==> config.mk <==
export PLATFORM = asap7
export DESIGN_NAME = jk_cmd_sequencer
export DESIGN_NICKNAME = d
export VERILOG_FILES = /design/src/rtl/jk_pkg.sv /design/src/rtl/jk_cmd_fifo.sv /design/src/rtl/jk_cmd_sequencer.sv
export SDC_FILE = /design/constraint.sdc
export NUM_CORES = 1
export LEC_CHECK = 0
export ABC_AREA = 1
export BUFFER_PORTS_ARGS = -buffer_cell BUFx2_ASAP7_75t_R
export CAP_MARGIN = 20
export CELL_PAD_IN_SITES_DETAIL_PLACEMENT = 1
export CELL_PAD_IN_SITES_GLOBAL_PLACEMENT = 1
export CORE_MARGIN = 1.5
export CORE_UTILIZATION = 52
export CORNER = BC
export CTS_BUF_LIST = BUFx4_ASAP7_75t_R BUFx8_ASAP7_75t_R BUFx16f_ASAP7_75t_R
export DETAILED_ROUTE_END_ITERATION = 6
export PLACE_DENSITY_LB_ADDON = 0.1
export SYNTH_ARGS = -nofsm -noshare
export SYNTH_HDL_FRONTEND = slang
export SYNTH_SLANG_ARGS = --single-unit
==> constraint.sdc <==
# times in ps, capacitances in fF
create_clock -name clk -period 270 [get_ports clk]
set_input_delay 27 -clock clk [delete_from_list [all_inputs] [get_ports clk]]
set_output_delay 27 -clock clk [all_outputs]
set_load 1 [all_outputs]
==> src/rtl/jk_pkg.sv <==
// Shared definitions for the JK command sequencer: op and state encodings,
// the packed command format, and the next-q rule of a JK stage.
package jk_pkg;

  localparam int CMD_W = 6;

  typedef enum logic [1:0] {
    JK_HOLD   = 2'b00,
    JK_RESET  = 2'b01,
    JK_SET    = 2'b10,
    JK_TOGGLE = 2'b11
  } jk_op_e;

  typedef enum logic [1:0] {
    S_IDLE  = 2'b00,
    S_DRIVE = 2'b01,
    S_GAP   = 2'b10
  } seq_state_e;

  typedef struct packed {
    jk_op_e     op;
    logic [3:0] cnt;
  } jk_cmd_t;

  // {j,k} equals the op encoding, so the op alone decides the next q.
  function automatic logic jk_next(jk_op_e op, logic q);
    logic nq;
    nq = q;
    case (op)
      JK_RESET:  nq = 1'b0;
      JK_SET:    nq = 1'b1;
      JK_TOGGLE: nq = ~q;
      default:   nq = q;
    endcase
    return nq;
  endfunction

endpackage

==> src/rtl/jk_cmd_fifo.sv <==
// Command FIFO for the JK sequencer: DEPTH entries (power of two, >= 2),
// extra-MSB pointers, head visible combinationally on rd_cmd.
module jk_cmd_fifo
  import jk_pkg::*;
#(
  parameter int DEPTH = 4
) (
  input  logic    clk,
  input  logic    rst,
  input  logic    push,
  input  logic    pop,
  input  jk_cmd_t wr_cmd,
  output jk_cmd_t rd_cmd,
  output logic    full,
  output logic    empty
);

  localparam int AW = $clog2(DEPTH);

  logic [AW:0] wr_ptr;
  logic [AW:0] rd_ptr;
  jk_cmd_t     mem [DEPTH];

  // NOTE: sequential state uses non-blocking assignments so every register
  // samples the pre-edge values of its neighbours.
  always_ff @(posedge clk) begin
    if (rst) begin
      wr_ptr <= '0;
      rd_ptr <= '0;
    end else begin
      if (push && !full) wr_ptr <= wr_ptr + (AW+1)'(1);
      if (pop && !empty) rd_ptr <= rd_ptr + (AW+1)'(1);
    end
  end

  // NOTE: storage is not reset; the pointers alone define which entries are live.
  always_ff @(posedge clk) begin
    if (push && !full) mem[wr_ptr[AW-1:0]] <= wr_cmd;
  end

  assign rd_cmd = mem[rd_ptr[AW-1:0]];
  assign empty  = (wr_ptr == rd_ptr);
  assign full   = (wr_ptr[AW] != rd_ptr[AW]) && (wr_ptr[AW-1:0] == rd_ptr[AW-1:0]);

endmodule

==> src/rtl/jk_cmd_sequencer.sv <==
// Queues hold/reset/set/toggle commands and plays each out as a timed j/k
// waveform plus a hold gap. Optional q self-check under JK_SEQ_CHECK_EN.
module jk_cmd_sequencer
  import jk_pkg::*;
#(
  parameter int DEPTH   = 4,
  parameter int GAP_CYC = 1
) (
  input  logic       clk,
  input  logic       rst,
  input  logic       cmd_valid,
  output logic       cmd_ready,
  input  logic [1:0] cmd_op,
  input  logic [3:0] cmd_cnt,
  output logic       j,
  output logic       k,
  output logic       busy,
  output logic       done,
  input  logic       q_in,
  output logic       err
);

  localparam bit         HAS_GAP  = (GAP_CYC > 0);
  localparam logic [3:0] GAP_LOAD = 4'((GAP_CYC > 0) ? GAP_CYC - 1 : 0);

  seq_state_e state;
  logic [3:0] cnt;
  jk_op_e     op;
  jk_cmd_t    head;
  jk_cmd_t    wr_cmd;
  logic       fifo_full;
  logic       fifo_empty;
  logic       push;
  logic       pop;
  logic       last_cyc;

  assign wr_cmd    = '{op: jk_op_e'(cmd_op), cnt: cmd_cnt};
  assign push      = cmd_valid && !fifo_full;
  assign pop       = (state == S_IDLE) && !fifo_empty;
  assign cmd_ready = !fifo_full;
  assign busy      = (state != S_IDLE) || !fifo_empty;
  assign last_cyc  = (cnt == 4'd0) &&
                     ((state == S_GAP) || (!HAS_GAP && (state == S_DRIVE)));

  jk_cmd_fifo #(.DEPTH(DEPTH)) u_fifo (
    .clk    (clk),
    .rst    (rst),
    .push   (push),
    .pop    (pop),
    .wr_cmd (wr_cmd),
    .rd_cmd (head),
    .full   (fifo_full),
    .empty  (fifo_empty)
  );

  // j/k/done are registered decodes of the current state, so the waveform
  // trails the FSM by one cycle and never glitches.
  always_ff @(posedge clk) begin
    if (rst) begin
      state <= S_IDLE;
      cnt   <= '0;
      op    <= JK_HOLD;
      j     <= 1'b0;
      k     <= 1'b0;
      done  <= 1'b0;
    end else begin
      j    <= (state == S_DRIVE) && op[1];
      k    <= (state == S_DRIVE) && op[0];
      done <= last_cyc;
      unique case (state)
        S_IDLE: begin
          if (!fifo_empty) begin
            state <= S_DRIVE;
            op    <= head.op;
            cnt   <= head.cnt;
          end
        end
        S_DRIVE: begin
          if (cnt == 4'd0) begin
            if (HAS_GAP) begin
              state <= S_GAP;
              cnt   <= GAP_LOAD;
            end else begin
              state <= S_IDLE;
            end
          end else begin
            cnt <= cnt - 4'd1;
          end
        end
        S_GAP: begin
          if (cnt == 4'd0) state <= S_IDLE;
          else             cnt   <= cnt - 4'd1;
        end
        default: state <= S_IDLE;
      endcase
    end
  end

`ifdef JK_SEQ_CHECK_EN
  logic exp_q;
  logic exp_q_d;
  logic chk_armed;

  // The stage sees j/k one cycle after DRIVE, so q_in lines up with exp_q_d.
  always_ff @(posedge clk) begin
    if (rst) begin
      exp_q     <= 1'b0;
      exp_q_d   <= 1'b0;
      chk_armed <= 1'b0;
      err       <= 1'b0;
    end else begin
      chk_armed <= 1'b1;
      exp_q_d   <= exp_q;
      if (state == S_DRIVE) exp_q <= jk_next(op, exp_q);
      if (chk_armed && (state != S_DRIVE) && (q_in != exp_q_d)) err <= 1'b1;
    end
  end
`else
  logic unused_q_in;
  assign unused_q_in = q_in;
  assign err         = 1'b0;
`endif

endmodule
==> impl_metrics.json, run 1 <==
{
  "cp.arrival_ps": 194,
  "synthesis.nets": 288,
  "fillers": 490,
  "required_ps": 243,
  "cts.clk_slew.worst_paths_ps": 17,
  "layout_setup_ws_ps": 49.2,
  "ant_nets": 0,
  "synthDistinctLibCells": 22,
  "clk_latency_ps": 42,
  "synth_seq_cells": 43,
  "final.setup.tns_ps": 0,
  "ctsHtreeMaxLevel": 2,
  "totalWireLength_um": 587,
  "rsz0062_at_grt": "false",
  "grt_pass1_wl_um": 983,
  "setup_viol": 0,
  "multi_input_area_um2": 19.0,
  "portBuffers": 13,
  "gp_congestion": 0.515,
  "reg2reg_to": "u_fifo.mem[1][2]$_DFFE_PP_",
  "place_ws_ps": 63.1,
  "status": "complete, no violations",
  "synthSimpleGateAreaFrac_pct": 24.4,
  "rr_startpoint": "u_fifo.wr_ptr[0]$_SDFFE_PP0P_",
  "cp-start-kind": "register",
  "initial_utilization_pct": 54.5,
  "startpoint": "u_fifo.wr_ptr[0]$_SDFFE_PP0P_",
  "syn_inst": 278,
  "maxSlewHeadroom_pct": 71.4,
  "dpl.hpwl_um": 446,
  "finalClockSkew_ps": 2.24,
  "first_pass_iters": 2,
  "worst_pin_slew_ps": 91.4,
  "cts_hold_buf": 1,
  "finish.instance_area_um2": 37.2,
  "routedWlPerCell_um": 1.69,
  "synth_compound_area_share_pct": 26.4,
  "clk_path_buf_depth": 2,
  "final_util_pct": 58.3,
  "ys_async_sr_fraction_pct": 0,
  "yosysWarnings": 1,
  "cp-end-kind": "output port",
  "drive_above_1_share_pct": 17.3,
  "max_freq_mhz": 4530,
  "synthesis.area_um2": 34.8,
  "wl_m2_um": 228,
  "timing.max_cap.violations": 0,
  "yosysSeqAreaShare_pct": 36.0,
  "antennaDiodeCount": 0,
  "wl_m3_um": 308,
  "cts_resized": 0,
  "crit_path_max_fanout": 7,
  "grt_max_degree": 15,
  "drt_iter0_drc": 29,
  "synth_xor_area_share_pct": 3.77,
  "design.die.area_um2": 125,
  "cts_tree": "built",
  "whs_ps": 4.69,
  "drc": 0,
  "fp.dieH_um": 11.2,
  "cts_buffers": 5,
  "register_area_um2": 12.5,
  "highest_layer": "M5",
  "finalCritPeriodShare_pct": 81.8,
  "fin_nets": 300,
  "viasPerCell": 6.29,
  "placed_cell_area_um2": 36.5,
  "grt_util_all_layers_pct": 6.09,
  "rows": 29,
  "r2r_cells": 6,
  "die_x_um": 11.2,
  "cts_setup_buffers": 0,
  "pin_count": 16,
  "r2r_setup_slack_ps": 62,
  "gr-total-overflow": 0,
  "clock-sinks": 43,
  "min_path_type": "in -> reg",
  "vias": 2184,
  "ys.flop_type": "DFFHQNx1",
  "fin_crit_ps": 221,
  "wl_m4_um": 34,
  "synth_area_per_cell_um2": 0.125,
  "synthAdderAreaFrac_pct": 0,
  "worstSetupPathType": "reg -> out",
  "first_global_vias": 2195,
  "cts_root_buf": "BUFx4",
  "p_leak_nw": 21.1,
  "ir_drop_uv": 5390,
  "crit_end": "busy",
  "hold_viol_final": 0,
  "syn_to_final_growth_pct": 6.92,
  "slew_violations": 0,
  "core-area_um2": 63.8,
  "synth_comb_area_leader": "compound AO/OA/AOI/OAI gates",
  "powerDensity_nw_per_um2": 31100
}
[kinds of logic (layout without fill, tap and decap cells)]
kind of cell	Yosys count	in the layout
AO/OA/AOI/OAI	87	87
AND/OR/NAND/NOR	83	83
XOR/XNOR	8	8
flip-flops	43	43
buffers and inverters	56	67
other	1	1
[cells in the mapped netlist, types with 4 or more instances]
cell type	instances	area [µm²]
NAND2x2	4	0.583
INVx1	40	1.75
OAI21x1	38	4.43
OA21x2	9	0.919
DFFHQNx1	43	12.5
NAND3x1	12	1.92
NAND2x1	39	3.41
BUFx2	7	0.510
AO21x1	29	2.54
BUFx6f	4	0.583
AOI21x1	11	1.28
NOR2x1	19	1.66
AND3x1	4	0.350
[worst min-delay path by stage]
stage / start / end / slack (ps) / cells after the start
final: cmd_op[1] / u_fifo.mem[3][5]$_DFFE_PP_ / 5 / 3
after global routing: cmd_cnt[1] / u_fifo.mem[3][1]$_DFFE_PP_ / 4 / 3
after CTS: cmd_op[0] / u_fifo.mem[1][4]$_DFFE_PP_ / 4 / 3
after detailed placement: u_fifo.mem[2][1]$_DFFE_PP_ / u_fifo.mem[2][1]$_DFFE_PP_ / 43 / 3
after global placement: u_fifo.mem[3][5]$_DFFE_PP_ / u_fifo.mem[3][5]$_DFFE_PP_ / 43 / 2
after floorplan: cmd_op[0] / u_fifo.mem[3][4]$_DFFE_PP_ / 32 / 2
[sequential cells by signal (all words and copies together), names as in the netlist, named ones only]
name,cells
cnt,4
done,1
j,1
k,1
op,2
state,2
u_fifo.mem,24
u_fifo.rd_ptr,3
u_fifo.wr_ptr,3
[area by class of cell]
class,instances,share of cell area [%]
clock buffer,6,1.65
inverter,42,5.02
multi-input combinational,178,51.0
sequential,43,33.7
tap,58,4.55
tie,1,0.118
timing repair buffer,19,3.92
[cell usage in the layout, fill, tap and decap left out, types with 3 or more instances in the layout]
master	count
OA21x2	9
BUFx2	14
NAND2x2	4
XNOR2x2	3
INVx1	40
NAND3x1	12
NAND2x1	39
XOR2x2	3
OAI21x1	38
BUFx3	5
AO21x1	29
NOR2x1	19
AND3x1	4
BUFx4	6
DFFHQNx1	43
AOI21x1	11
[critical path, cell delays in order (launching register included)]
cell and delay, ps:
DFFHQNx1 66, XNOR2x2 34, NAND2x1 13, NOR2x1 15, NAND2x1 9, BUFx2 14
[per-stage QoR]
| stage | power, mW | std cells |
|---|---|---|
| after global routing | 1.20 | 347 |
| after detailed placement | 1.04 | 340 |
| after global placement | 1.03 | 340 |
| after floorplan | 0.990 | 278 |
| final | 1.16 | 347 |
| after CTS | 1.16 | 347 |
[metal layers]
| layer | GRT usage (%) | up-vias |
|---|---|---|
| M4 | 1.84 | 19 |
| M7 | 0 | - |
| M1 | - | 898 |
| M3 | 13.5 | 66 |
| M5 | 1.60 | 0 |
| M2 | 12.3 | 1201 |
| M6 | 0 | 0 |
[power breakdown]
group	total (mW)	internal, mW	switching, mW
combinational	0.576	0.236	0.340
clock	0.127	0.0535	0.0739
sequential	0.453	0.385	0.0681
Power figures use the tool's default switching activity.
==> run 2, diff against run 1 <==
Settings changed: ABC_AREA 1 to 0, CORE_UTILIZATION 52 to 48.
Clock period 270 ps to 210 ps, I/O delays scaled along.
==> run 2 against run 1 <==
Total power grew 18%. Sequential share of layout area grew 3.4 points. First-iteration DRC count grew 3.4%. Cell area shrank 9.1%. Flip-flop and latch count is the same. Synthesized cell count shrank 17%. Worst setup slack lost 39 ps. Largest cell class unchanged. Highest routed layer unchanged.
==> impl_metrics.json, run 2 <==
{
  "gp_congestion": 0.561,
  "drc": 0,
  "fp.dieH_um": 10.9,
  "status": "complete, no violations",
  "highest_layer": "M5",
  "cp_cell_sequence": "XNOR2x2, AND3x1, AND2x2, INVx1, BUFx2",
  "synthSimpleGateAreaFrac_pct": 22.5,
  "yosysSeqAreaShare_pct": 41.7,
  "cp.arrival_ps": 179,
  "final_common_cell": "DFFHQNx1",
  "first_global_vias": 1966,
  "core-area_um2": 59.6,
  "fillers": 431,
  "synth_area_per_cell_um2": 0.131,
  "grt_util_all_layers_pct": 5.41,
  "routedWlPerCell_um": 1.61,
  "powerDensity_nw_per_um2": 40500,
  "synthDistinctLibCells": 30,
  "syn_to_final_growth_pct": 12.4,
  "drt_iter0_drc": 30,
  "crit_path_max_fanout": 3,
  "wl_m3_um": 248,
  "totalWireLength_um": 507,
  "synthAdderAreaFrac_pct": 0,
  "fin_crit_ps": 200,
  "ys.flop_type": "DFFHQNx1",
  "wl_m2_um": 219,
  "hold_viol_final": 0,
  "clock-sinks": 43,
  "cts_root_buf": "BUFx4",
  "finalClockSkew_ps": 2.45,
  "setup_viol": 0,
  "maxSlewHeadroom_pct": 77.6,
  "synth_area_leaders": "DFFHQNx1, NAND2x1, OA21x2",
  "fin_nets": 267,
  "cts_setup_buffers": 0,
  "place_ws_ps": 14.7,
  "cp-end-kind": "output port",
  "max_stage_delay_ps": 48,
  "critPathSlowestCell": "DFFHQNx1",
  "ir_drop_uv": 7590,
  "viasPerCell": 6.22,
  "synth_compound_area_share_pct": 22.2,
  "drive_above_1_share_pct": 38.4,
  "worst_pin_slew_ps": 71.6,
  "vias": 1954,
  "grt_max_degree": 16,
  "worstSetupPathType": "reg -> out",
  "largest_reg_flops": 24,
  "layout_common_cells": "DFFHQNx1, NAND2x1, INVx1",
  "cts_buffers": 5,
  "synth_seq_cells": 43,
  "timing.max_cap.violations": 0,
  "synthesis.nets": 240,
  "dpl.hpwl_um": 383,
  "yosysMostFrequentCell": "DFFHQNx1",
  "yosys-top-cells-count": "DFFHQNx1, NAND2x1, INVx1",
  "yosysWarnings": 1,
  "rsz0062_at_grt": "false",
  "synth_xor_area_share_pct": 5.91,
  "clk_path_buf_depth": 2,
  "cp-start-kind": "register",
  "ys_async_sr_fraction_pct": 0,
  "rows": 28,
  "initial_utilization_pct": 50.5,
  "required_ps": 189,
  "portBuffers": 13,
  "cts.clk_slew.worst_paths_ps": 19,
  "clk_latency_ps": 42,
  "cts_tree": "built",
  "syn_inst": 230,
  "synthesis.area_um2": 30.1,
  "max_freq_mhz": 5000,
  "slew_violations": 0,
  "p_leak_nw": 20.7,
  "final.setup.tns_ps": 0,
  "ctsHtreeMaxLevel": 2,
  "synth_top_area_cell": "DFFHQNx1",
  "design.die.area_um2": 119,
  "synth_top_area_share_pct": 41.7,
  "finalCritPeriodShare_pct": 95.2,
  "antennaDiodeCount": 0,
  "pin_count": 16,
  "layout_setup_ws_ps": 9.98,
  "gr-total-overflow": 0,
  "synth_comb_area_leader": "simple AND/OR/NAND/NOR gates",
  "ant_nets": 0,
  "wl_m4_um": 29,
  "first_pass_iters": 2,
  "whs_ps": 6.14,
  "grt_pass1_wl_um": 861,
  "die_x_um": 10.9,
  "min_path_type": "in -> reg"
}
run 2: changes by cell type in the layout (fill, tap and decap cells not counted), moves of 9 or more:
cell,before,now
NAND3x1,12,0
AOI21x1,11,2
INVx1,40,29
AO21x1,29,18
OA211x2,0,12
AND2x2,2,12
OAI21x1,38,2
run 2: repair_timing:
item	CTS	global route
hold endpoints to repair	25	0
hold buffers	8	0
setup endpoints to repair	0	0
resized for setup	0	0
run 2: report_power, final:
| part | internal, mW | total, mW | leakage [nW] | switching, mW |
|---|---|---|---|---|
| Combinational | 0.345 | 0.619 | 13.6 | 0.274 |
| Clock | 0.0812 | 0.179 | 0.565 | 0.0979 |
| Sequential | 0.487 | 0.571 | 6.62 | 0.0849 |
| Total | 0.912 | 1.37 | 20.7 | 0.457 |
run 2: logic make-up after synthesis:
family / count (synthesis)
flops: 43
xor+xnor: 11
compound gates: 61
buf+inv: 39
simple gates: 75
other cells: 1
run 2: worst paths after layout:
kind                                        end  cells past startpoint                     startpoint  slack, ps
setup / recovery                           busy                      5  u_fifo.rd_ptr[2]$_SDFFE_PP0P_         10
hold / removal       u_fifo.mem[2][5]$_DFFE_PP_                      3                      cmd_op[1]          6
setup reg to reg  u_fifo.wr_ptr[2]$_SDFFE_PP0P_                      5  u_fifo.wr_ptr[0]$_SDFFE_PP0P_         18
hold reg to reg                    j$_SDFF_PP0_                      1             op[1]$_SDFFE_PP0P_         36
run 2: final cells by class:
type / count / area [µm²] / area share [%]
flip-flops and latches: 43 / 12.5 / 37.1
well taps: 56 / 1.63 / 4.83
tie cells: 1 / 0.0437 / 0.129
clock buffers: 7 / 0.714 / 2.11
multi-input cells: 147 / 15.3 / 45.1
repair buffers: 29 / 2.23 / 6.60
clock inverters: 1 / 0.0583 / 0.173
inverters: 30 / 1.33 / 3.93
run 2: worst max-delay path, delay by kind of cell (launching register included):
kind | cells | cell delay [ps]
flip-flops | 1 | 48
AND/OR/NAND/NOR | 2 | 42
XOR/XNOR | 1 | 29
buffers and inverters | 2 | 18
run 2: through the flow:
stage	std cells	utilization, %	total power, mW	instance area, µm²
2_1_floorplan	230	-	1.12	30.1
3_3_place_gp	298	54.4	1.19	32.4
3_5_place_dp	298	54.4	1.20	32.4
4_1_cts	314	56.7	1.37	33.8
5_1_grt	314	56.7	1.41	33.8
6_report	314	56.7	1.37	33.8
run 2: routing by layer:
metal,up-vias,GRT usage (%)
M7,-,0
M6,0,0
M5,0,1.37
M4,8,2.19
M3,58,11.4
M2,1079,11.2
M1,809,-
==> run 3, diff against run 2 <==
Settings changed: CELL_PAD_IN_SITES_DETAIL_PLACEMENT 1 to 0.
==> run 3 against run 2 <==
Clock skew down 0.15 ps. Global-route usage down 0.37 points. Fmax down 0.43%. Cell area up 1.2%. Register-to-register slack about the same. Largest cell class unchanged. Largest power group unchanged. Highest routed layer unchanged.
==> impl_metrics.json, run 3 (synthesis results as in run 2) <==
{
  "finalClockSkew_ps": 2.30,
  "hold_viol_final": 0,
  "cts_root_buf": "BUFx4",
  "largest_reg_flops": 24,
  "cp.arrival_ps": 180,
  "portBuffers": 13,
  "core-area_um2": 59.6,
  "internal_power_uw": 973,
  "powerDensity_nw_per_um2": 41900,
  "finish.instance_area_um2": 34.2,
  "status": "complete, no violations",
  "gr-total-overflow": 0,
  "clk_latency_ps": 42,
  "max_stage_delay_ps": 48,
  "finalCritPeriodShare_pct": 95.7,
  "timing.max_cap.violations": 0,
  "wl_m2_um": 215,
  "r2r_cells": 5,
  "worstSetupPathType": "reg -> out",
  "r2r_setup_slack_ps": 19,
  "cts_resized": 0,
  "layout_common_cells": "DFFHQNx1, NAND2x1, INVx1",
  "grt_max_degree": 16,
  "min_path_type": "in -> reg",
  "register_area_um2": 12.5,
  "final_common_cell": "DFFHQNx1",
  "ir_drop_uv": 7220,
  "final.setup.tns_ps": 0,
  "viasPerCell": 6.18,
  "dpl.hpwl_um": 348,
  "maxSlewHeadroom_pct": 77.4,
  "critPathSlowestCell": "DFFHQNx1",
  "fp.dieH_um": 10.9,
  "setup_viol": 0,
  "die_x_um": 10.9,
  "pin_count": 16,
  "multi_input_area_um2": 15.3,
  "design.die.area_um2": 119,
  "vias": 1940,
  "p_total_mw": 1.43,
  "switching_share_pct": 32.0,
  "min-delay-start": "cmd_cnt[1]",
  "fin_nets": 267,
  "routedWlPerCell_um": 1.49,
  "p_sw_uw": 459,
  "slew_violations": 0,
  "seqPwrFrac_pct": 39.8,
  "cts_tree": "built",
  "cp_cell_sequence": "XNOR2x2, AND3x1, AND2x2, INVx1, BUFx2",
  "rows": 28,
  "wl_m4_um": 27,
  "drive_above_1_share_pct": 38.4,
  "max_freq_mhz": 4980,
  "rsz0062_at_grt": "false",
  "clk_path_buf_depth": 2,
  "holdPathStages": 3,
  "pwr-share-clk_pct": 17.2,
  "drc": 0,
  "first_global_vias": 1803,
  "cts.clk_slew.worst_paths_ps": 19,
  "placed_cell_area_um2": 32.4,
  "cp-start-kind": "register",
  "stdcell_count": 314,
  "gp_congestion": 0.561,
  "first_pass_iters": 2,
  "cp-end-kind": "output port",
  "fin_crit_ps": 201,
  "syn_to_final_growth_pct": 13.7,
  "antennaDiodeCount": 0,
  "worst_pin_slew_ps": 72.4,
  "dp.cells": 298,
  "initial_utilization_pct": 50.5,
  "grt_util_all_layers_pct": 5.04,
  "whs_ps": 5.85,
  "fillers": 331,
  "p_leak_nw": 21.2,
  "totalWireLength_um": 468,
  "cts_setup_buffers": 0,
  "cts_buffers": 5,
  "grt_pass1_wl_um": 799,
  "required_ps": 189,
  "ctsHtreeMaxLevel": 2,
  "startpoint": "u_fifo.rd_ptr[2]$_SDFFE_PP0P_",
  "power_frac_comb_pct": 43.1,
  "drt_iter0_drc": 52,
  "crit_path_max_fanout": 3,
  "ant_nets": 0,
  "clock-sinks": 43,
  "wl_m3_um": 217,
  "rr_startpoint": "u_fifo.wr_ptr[0]$_SDFFE_PP0P_"
}
[run 3: cell count changes in the layout (fill, tap and decap cells not counted)]
cell / previous run / this run
BUFx16f: 0 / 1
BUFx4: 7 / 5
BUFx8: 0 / 2
INVx2: 2 / 1
[run 3: final timing paths]
| kind | endpoint |
|---|---|
| min reg2reg | k$_SDFF_PP0_ |
| max | busy |
| min | u_fifo.mem[2][1]$_DFFE_PP_ |
| max reg2reg | u_fifo.wr_ptr[2]$_SDFFE_PP0P_ |
[run 3: metal layers]
metal	GRT usage, %	vias up	share of wire, %
M2	11.5	1052	46
M5	1.27	0	1.7
M4	1.89	11	5.8
M3	9.82	68	46
M1	-	809	-
M6	0	0	0
M7	0	-	0
[run 3: final cells by class]
class	count	area share [%]
inverter	30	3.88
timing repair buffer	29	6.52
sequential	43	36.7
clock buffer	8	3.45
multi-input combinational	147	44.6
tie	1	0.128
tap	56	4.77
[run 3: power groups by stage]
stage	sequential, mW	clock, mW	combinational, mW
2_1_floorplan	0.578	0	0.545
3_3_place_gp	0.582	0	0.605
3_5_place_dp	0.582	0	0.611
4_1_cts	0.570	0.248	0.617
5_1_grt	0.576	0.256	0.645
6_report	0.569	0.246	0.617
[run 3: stage by stage]
step	worst slack, ps	util [%]
3_3_place_gp	16.9	54.4
3_5_place_dp	15.3	54.4
6_report	9.11	57.4
2_1_floorplan	23.5	-
5_1_grt	3.80	57.4
4_1_cts	8.22	57.4
[run 3: timing repair]
action	4_1_cts	5_1_grt
hold buffers	8	0
endpoints found under the hold margin	25	0
endpoints found under the setup margin	0	0
[run 3: critical path: cells and delay by family, from the launching register on]
family / cells / cell delay (ps)
flip-flops: 1 / 48
AND/OR/NAND/NOR: 2 / 42
XOR/XNOR: 1 / 29
buffers and inverters: 2 / 18
